`src/rtl/dice_pkg.sv`:
```
// -----------------------------------------------------------------------------
// dice_pkg -- shared definitions for the dice roller.
//   state_e        : controller states
//   LFSR_SEED/TAPS : 16-bit Fibonacci LFSR seed and feedback mask
//   PIP_FACE1..6   : face-to-pip table (bit 0 = pip a ... bit 6 = pip g)
//   face_to_pips() : table lookup, unreachable faces give all pips off
//   lfsr_next()    : one LFSR shift
//   face_advance() : move a face forward by k = r + 1 with 6 -> 1 wrap
// -----------------------------------------------------------------------------
package dice_pkg;

  typedef enum logic [1:0] {
    ST_IDLE     = 2'd0,
    ST_ROLLING  = 2'd1,
    ST_SETTLING = 2'd2,
    ST_DONE     = 2'd3
  } state_e;

  localparam logic [15:0] LFSR_SEED = 16'hACE1;
  // Right-shifting Fibonacci form of taps 16,14,13,11: feedback from bits 0,2,3,5
  localparam logic [15:0] LFSR_TAPS = 16'h002D;

  localparam logic [2:0] FACE_RESET = 3'd1;

  // Pip layout: a=top-left b=top-right c=mid-left d=centre e=mid-right
  //             f=bottom-left g=bottom-right
  localparam logic [6:0] PIP_NONE  = 7'b0000000;
  localparam logic [6:0] PIP_FACE1 = 7'b0001000;
  localparam logic [6:0] PIP_FACE2 = 7'b1000001;
  localparam logic [6:0] PIP_FACE3 = 7'b1001001;
  localparam logic [6:0] PIP_FACE4 = 7'b1100011;
  localparam logic [6:0] PIP_FACE5 = 7'b1101011;
  localparam logic [6:0] PIP_FACE6 = 7'b1110111;

  function automatic logic [6:0] face_to_pips(input logic [2:0] face);
    logic [6:0] pips;
    case (face)
      3'd1:    pips = PIP_FACE1;
      3'd2:    pips = PIP_FACE2;
      3'd3:    pips = PIP_FACE3;
      3'd4:    pips = PIP_FACE4;
      3'd5:    pips = PIP_FACE5;
      3'd6:    pips = PIP_FACE6;
      default: pips = PIP_NONE;
    endcase
    return pips;
  endfunction

  function automatic logic [15:0] lfsr_next(input logic [15:0] lfsr);
    return {^(lfsr & LFSR_TAPS), lfsr[15:1]};
  endfunction

  // face' = ((face - 1 + k) mod 6) + 1 with k = r + 1, i.e. ((face + r) mod 6) + 1.
  // For legal faces face + r lies in 1..9, so a single conditional subtract suffices.
  function automatic logic [2:0] face_advance(input logic [2:0] face, input logic [1:0] r);
    logic [3:0] sum;
    logic [2:0] res;
    sum = {1'b0, face} + {2'b00, r};
    if (sum >= 4'd6) begin
      res = 3'(sum - 4'd5);
    end else begin
      res = 3'(sum + 4'd1);
    end
    return res;
  endfunction

endpackage

```
`src/rtl/dice_roller_if.sv`:
```
// -----------------------------------------------------------------------------
// dice_roller_if -- request/result bundle of the dice roller.
//   roll  : level request, high = keep rolling
//   face  : 3 bits per die, die i in [3i+2:3i]
//   pips  : 7 bits per die, die i in [7i+6:7i]
//   busy  : rolling or settling
//   valid : one-cycle pulse when the final faces are stable
// master = requester side, slave = dice_roller side.
// -----------------------------------------------------------------------------
interface dice_roller_if #(
  parameter int N_DICE = 2
);
  logic                  roll;
  logic [3*N_DICE-1:0]   face;
  logic [7*N_DICE-1:0]   pips;
  logic                  busy;
  logic                  valid;

  modport master (output roll, input face, pips, busy, valid);
  modport slave  (input roll, output face, pips, busy, valid);
endinterface

```
`src/rtl/dice_pip_decode.sv`:
```
// -----------------------------------------------------------------------------
// dice_pip_decode -- combinational face to pip-pattern decode for one die.
//   face : 3-bit face value (1..6; 0 and 7 decode to all off)
//   pips : 7-bit pattern, bit 0 = pip a ... bit 6 = pip g
// -----------------------------------------------------------------------------
module dice_pip_decode
  import dice_pkg::*;
(
  input  logic [2:0] face,
  output logic [6:0] pips
);

  // Table lookup from the shared package
  always_comb begin
    pips = face_to_pips(face);
  end

endmodule

```
`src/rtl/dice_roller.sv`:
```
// -----------------------------------------------------------------------------
// dice_roller -- N_DICE electronic dice sharing one LFSR, one step counter
// and one controller. While roll is high the dice step every ROLL_DIV cycles;
// after release they take SETTLE_STEPS steps at doubling intervals, then
// valid pulses for one cycle.
//   clk   : clock, rising edge
//   rst_n : asynchronous active-low reset
//   bus   : dice_roller_if slave (roll in; face, pips, busy, valid out)
// -----------------------------------------------------------------------------
module dice_roller
  import dice_pkg::*;
#(
  parameter int N_DICE       = 2,
  parameter int ROLL_DIV     = 4,
  parameter int SETTLE_STEPS = 3
) (
  input  logic         clk,
  input  logic         rst_n,
  dice_roller_if.slave bus
);

  // Wide enough for the longest settle interval minus one
  localparam int CNT_W = $clog2(ROLL_DIV << SETTLE_STEPS) + 1;

  state_e              state_r;
  state_e              state_nx_s;
  logic [15:0]         lfsr_r;
  logic [CNT_W-1:0]    cnt_r;
  logic [CNT_W-1:0]    cnt_nx_s;
  logic [CNT_W-1:0]    limit_s;
  logic [2:0]          j_r;
  logic [2:0]          j_nx_s;
  logic                step_s;
  logic [3*N_DICE-1:0] face_r;
  logic [3*N_DICE-1:0] face_step_s;
  logic [7*N_DICE-1:0] pips_s;
  logic                busy_s;
  logic                valid_s;

  // Terminal count of the current step interval (ROLL_DIV, or ROLL_DIV*2^j when settling)
  always_comb begin
    if (state_r == ST_SETTLING) begin
      limit_s = (CNT_W'(ROLL_DIV) << j_r) - CNT_W'(1);
    end else begin
      limit_s = CNT_W'(ROLL_DIV) - CNT_W'(1);
    end
  end

  // State register
  always_ff @(posedge clk or negedge rst_n) begin
    if (!rst_n) begin
      state_r <= ST_IDLE;
    end else begin
      state_r <= state_nx_s;
    end
  end

  // Next-state logic
  always_comb begin
    state_nx_s = state_r;
    case (state_r)
      ST_IDLE: begin
        if (bus.roll) state_nx_s = ST_ROLLING;
        else          state_nx_s = ST_IDLE;
      end
      ST_ROLLING: begin
        if (!bus.roll) state_nx_s = ST_SETTLING;
        else           state_nx_s = ST_ROLLING;
      end
      ST_SETTLING: begin
        if (bus.roll) begin
          state_nx_s = ST_ROLLING;
        end else if ((cnt_r == limit_s) && (j_r == 3'(SETTLE_STEPS))) begin
          state_nx_s = ST_DONE;
        end else begin
          state_nx_s = ST_SETTLING;
        end
      end
      ST_DONE: begin
        if (bus.roll) state_nx_s = ST_ROLLING;
        else          state_nx_s = ST_IDLE;
      end
      default: state_nx_s = ST_IDLE;
    endcase
  end

  // Step strobe, interval counter and settle index
  always_comb begin
    step_s   = 1'b0;
    cnt_nx_s = cnt_r;
    j_nx_s   = j_r;
    case (state_r)
      ST_IDLE: begin
        cnt_nx_s = '0;
        j_nx_s   = 3'd0;
      end
      ST_ROLLING: begin
        // A due step still happens in the cycle roll drops
        if (cnt_r == limit_s) begin
          step_s   = 1'b1;
          cnt_nx_s = '0;
        end else begin
          cnt_nx_s = cnt_r + CNT_W'(1);
        end
        if (!bus.roll) begin
          cnt_nx_s = '0;
          j_nx_s   = 3'd1;
        end else begin
          j_nx_s   = 3'd0;
        end
      end
      ST_SETTLING: begin
        if (bus.roll) begin
          // Back to rolling: restart the interval, no step this cycle
          cnt_nx_s = '0;
          j_nx_s   = 3'd0;
        end else if (cnt_r == limit_s) begin
          step_s   = 1'b1;
          cnt_nx_s = '0;
          if (j_r == 3'(SETTLE_STEPS)) j_nx_s = 3'd0;
          else                         j_nx_s = j_r + 3'd1;
        end else begin
          cnt_nx_s = cnt_r + CNT_W'(1);
        end
      end
      ST_DONE: begin
        cnt_nx_s = '0;
        j_nx_s   = 3'd0;
      end
      default: begin
        cnt_nx_s = '0;
        j_nx_s   = 3'd0;
      end
    endcase
  end

  // Counter and settle index registers
  always_ff @(posedge clk or negedge rst_n) begin
    if (!rst_n) begin
      cnt_r <= '0;
      j_r   <= 3'd0;
    end else begin
      cnt_r <= cnt_nx_s;
      j_r   <= j_nx_s;
    end
  end

  // Free-running LFSR, advances in every state
  always_ff @(posedge clk or negedge rst_n) begin
    if (!rst_n) begin
      lfsr_r <= LFSR_SEED;
    end else begin
      lfsr_r <= lfsr_next(lfsr_r);
    end
  end

  // Candidate next faces: die i uses LFSR slice [2i+1:2i]
  always_comb begin
    face_step_s = face_r;
    for (int i = 0; i < N_DICE; i++) begin
      face_step_s[3*i +: 3] = face_advance(face_r[3*i +: 3], lfsr_r[2*i +: 2]);
    end
  end

  // Per-die face registers, all dice move together on a step
  always_ff @(posedge clk or negedge rst_n) begin
    if (!rst_n) begin
      face_r <= {N_DICE{FACE_RESET}};
    end else if (step_s) begin
      face_r <= face_step_s;
    end else begin
      face_r <= face_r;
    end
  end

  for (genvar g = 0; g < N_DICE; g++) begin : g_pips
    dice_pip_decode u_pip_decode (
      .face (face_r[3*g +: 3]),
      .pips (pips_s[7*g +: 7])
    );
  end

  // Status decodes of the registered state
  always_comb begin
    busy_s  = 1'b0;
    valid_s = 1'b0;
    case (state_r)
      ST_ROLLING:  busy_s  = 1'b1;
      ST_SETTLING: busy_s  = 1'b1;
      ST_DONE:     valid_s = 1'b1;
      default: begin
        busy_s  = 1'b0;
        valid_s = 1'b0;
      end
    endcase
  end

  assign bus.face  = face_r;
  assign bus.pips  = pips_s;
  assign bus.busy  = busy_s;
  assign bus.valid = valid_s;

endmodule

```
`src/flat_wrapper.sv`:
```
// flat-port wrapper written by rule: the top's interface ports become plain ports
module dice_roller_flat import dice_pkg::*;
#(
  parameter int N_DICE       = 2,
  parameter int ROLL_DIV     = 4,
  parameter int SETTLE_STEPS = 3
)
  (clk, rst_n, bus_roll, bus_face, bus_pips, bus_busy, bus_valid);
  dice_roller_if #(.N_DICE(N_DICE)) bus_i ();
  input  logic clk;
  input  logic rst_n;
  input wire logic [$bits(bus_i.roll)-1:0] bus_roll;
  output wire logic [$bits(bus_i.face)-1:0] bus_face;
  output wire logic [$bits(bus_i.pips)-1:0] bus_pips;
  output wire logic [$bits(bus_i.busy)-1:0] bus_busy;
  output wire logic [$bits(bus_i.valid)-1:0] bus_valid;
  assign bus_i.roll = bus_roll;
  assign bus_face = bus_i.face;
  assign bus_pips = bus_i.pips;
  assign bus_busy = bus_i.busy;
  assign bus_valid = bus_i.valid;
  dice_roller #(.N_DICE(N_DICE), .ROLL_DIV(ROLL_DIV), .SETTLE_STEPS(SETTLE_STEPS)) u_core (.clk(clk), .rst_n(rst_n), .bus(bus_i));
endmodule
```
`config.mk`:
```
export PLATFORM = asap7
export DESIGN_NAME = dice_roller_flat
export DESIGN_NICKNAME = d
export VERILOG_FILES = /design/src/rtl/dice_pkg.sv /design/src/rtl/dice_roller_if.sv /design/src/rtl/dice_pip_decode.sv /design/src/rtl/dice_roller.sv /design/src/flat_wrapper.sv
export SDC_FILE = /design/constraint.sdc
export NUM_CORES = 1
export LEC_CHECK = 0
export BUFFER_PORTS_ARGS = -buffer_cell BUFx4_ASAP7_75t_R
export CORE_MARGIN = 2
export CORE_UTILIZATION = 62
export CORNER = BC
export CTS_BUF_LIST = BUFx4_ASAP7_75t_R BUFx8_ASAP7_75t_R BUFx16f_ASAP7_75t_R
export CTS_CLUSTER_SIZE = 28
export DETAILED_ROUTE_END_ITERATION = 8
export PLACE_DENSITY = 0.92
export SLEW_MARGIN = 20
export SYNTH_ARGS = -nofsm -noshare
export SYNTH_HDL_FRONTEND = slang
export SYNTH_SLANG_ARGS = --single-unit
```
`constraint.sdc`:
```
# times in ps, capacitances in fF
create_clock -name clk -period 635 [get_ports clk]
set_clock_uncertainty 15 [all_clocks]
set_input_delay 95.25 -clock clk [delete_from_list [all_inputs] [get_ports clk]]
set_output_delay 95.25 -clock clk [all_outputs]
set_load 0.5 [all_outputs]
```
==> impl_results.md <==
- WS Path Type: reg2out
- GRT Util Overall: 0.0489
- Worst-path clk slew: 14 ps
- MaxCap Viol Count: 0
- CTS tree: built
- Gp weighted congestion: 0.512
- GRT overflow: 0
- Worst slew margin: 0.765
- RSZ-0062 raised after global routing: no
- Clock Latency Late Sink: 40 ps
- Largest net degree at the start of global routing: 34
- Post-CTS setup buffers: 0
- Post-synthesis compound-gate area fraction: 0.0920
- Cells after Synth: 182
- Tmin final: 286 ps
- Post-synthesis sequential area ratio: 0.479
- Most frequent cell after synthesis: DFFASRHQNx1
- Top post-synthesis cells by area: DFFASRHQNx1, AND3x1, INVx1
- Type of the tightest min-delay check: reg2reg
- Synthesized cell area: 26.1 um^2
- Die height: 10.5 um
- PwrDens: 5560 mW/mm^2
- Area grow syn2layout: 19.2%
- Fraction of layout instances using a drive strength above 1: 0.299
- Nets: 239
- Ys Warns: 1
- Site Rows: 23
- Drt initial violations: 33
- Final setup fails: 0
- Htree depth: 2
- Placed Area: 30.4 um^2
- First-pass GRT wire length: 705 um
- Synth cell count leaders: DFFASRHQNx1, INVx1, AND3x1
- Fin. Hold Viols: 0
- CTS Buf Count: 5
- #FFs+latches synth: 33
- Leak: 16.4 nW
- Total number of vias: 1667
- CTS Sinks: 33
- CTS Root Buffer Type: BUFx4
- Area share of fa/ha/maj cells after synthesis: 0.0156
- Final period util: 0.450
- Dominant cell type by area after synthesis: DFFASRHQNx1
- IO buf count: 24
- Ys async rst share: 1.00
- Slew Limit Fails: 0
- Post-Syn Area per Cell: 0.144 um^2
- Crit path DAT: 176 ps
- Post-DP HPWL: 310 um
- Max Fclk: 3500 MHz
- Worst setup SP type: register
- Req. time, crit path: 525 ps
- Post-place setup slack: 369 ps
- Post-route setup slack: 349 ps
- Yosys top cell area share: 0.479
- Simple-Gate Fraction of Synth Area: 0.238
- Filler cells: 203
- Starting Density: 0.655
- XOR/XNOR share of the synthesized area: 0.0798
- Antenna diode count: 0
- Maximum vdd ir drop: 2.16 mV
- Finished Layout Cells: 280
- Per-cell routed wire length: 1.45 um
- Die width: 10.5 um
- DRT Pass-1 Iters: 3
- Vias in the first global route: 1502
- Post-CTS Resized: 0
- Post-Route Setup TNS: 0 ps
- Largest family of logic cells by synthesized area: simple AND/OR/NAND/NOR gates
- Status: complete, no violations
- Post-route antenna net violation count: 0
- Cts hold-fix bufs: 0
- Clock Path Buffers: 2
- DR vias/cell: 5.95
- Fin area: 31.2 um^2
- WL final: 407 um
- Post-synth top flop: DFFASRHQNx1
- Placed cells: 273
- Worst-Margin Slew: 75.3 ps
- Die area: 110 um^2
- Critical-path maximum fanout: 7
- Netlist cell types: 29
- Worst Setup End Kind: output port
- Core Box Area: 39.9 um^2
- Ports: 25
- Drt drc: 0
cells by family after synthesis:
kind of cell    count (synthesis)
flops                          33
xor+xnor                       13
fa+ha+maj                       2
simple gates                   66
other cells                     1
buf+inv                        45
compound gates                 22
worst paths after layout:
path | slack [ps] | from | endpoint | cells past startpoint
max in group asynchronous | 515 | rst_n | u_core.lfsr_r[5] | 1
min in group asynchronous | 48 | rst_n | u_core.cnt_r[1] | 1
min | 15 | u_core.lfsr_r[14] | u_core.lfsr_r[13] | 1
max reg2reg | 371 | u_core.bus.face[3] | u_core.bus.face[4] | 7
min reg2reg | 15 | u_core.lfsr_r[14] | u_core.lfsr_r[13] | 1
max | 349 | u_core.state_r[0] | bus_busy | 4
metrics by stage:
stage / utilization / power [W] / hold slack [ps]
6_report: 0.781 / 0.000173 / 15.0
5_1_grt: 0.781 / 0.000180 / 16.7
4_1_cts: 0.781 / 0.000175 / 15.3
3_5_place_dp: 0.761 / 0.000121 / 16.1
3_3_place_gp: 0.761 / 0.000121 / 16.2
2_1_floorplan: - / 0.000102 / 15.8
cell type report:
| cell class | count | area, um^2 | area share |
|---|---|---|---|
| multi-input cells | 103 | 11.1 | 0.356 |
| repair buffers | 24 | 2.45 | 0.0786 |
| flip-flops and latches | 33 | 12.5 | 0.401 |
| well taps | 46 | 1.34 | 0.0430 |
| tie cells | 33 | 1.44 | 0.0463 |
| clock buffers | 7 | 0.787 | 0.0253 |
| inverters | 34 | 1.53 | 0.0491 |
report_power, final:
part / total (W) / leakage [nW] / switching, W / internal (W)
Combinational: 0.0000577 / 12.4 / 0.0000226 / 0.0000351
Sequential: 0.0000620 / 3.45 / 0.00000828 / 0.0000537
Clock: 0.0000537 / 0.609 / 0.0000242 / 0.0000296
sequential cells by signal, indices dropped and copies added (netlist names):
register,cells
u_core.bus.face,6
u_core.state_r,2
u_core.cnt_r,6
u_core.lfsr_r,16
u_core.j_r,3
layout by cell type, fill, tap and decap left out:
cell type,instances
BUFx4,30
AO221x1,1
AND3x1,16
NAND2x1,5
AOI21x1,3
OA21x2,7
AND3x2,1
OR2x2,4
AND2x2,9
OAI21x1,4
AND5x2,1
AND4x2,1
OR4x1,1
BUFx8,1
OR3x1,14
NAND3x1,2
FAx1,2
AO21x1,5
INVx2,1
NOR2x1,10
AOI211x1,1
INVx3,1
AND4x1,2
XOR2x2,5
TIEHIx1,33
XNOR2x2,8
INVx1,32
DFFASRHQNx1,33
OA211x2,1
routing by layer:
metal  part of all wire  track usage  routed length, um  vias up
M7                    0            0                  0        -
M4                 0.14       0.0277                 56       10
M2                 0.39        0.113                159      922
M6                    0            0                  0        0
M1                    -            -                  -      635
M3                 0.44       0.0840                179      100
M5                0.027       0.0165                 11        0
critical path, stage by stage, from the launching register on:
cell         delay [ps]
DFFASRHQNx1          56
INVx2                17
AND2x2               25
OR2x2                19
BUFx4                18
Power figures use the tool's default switching activity.
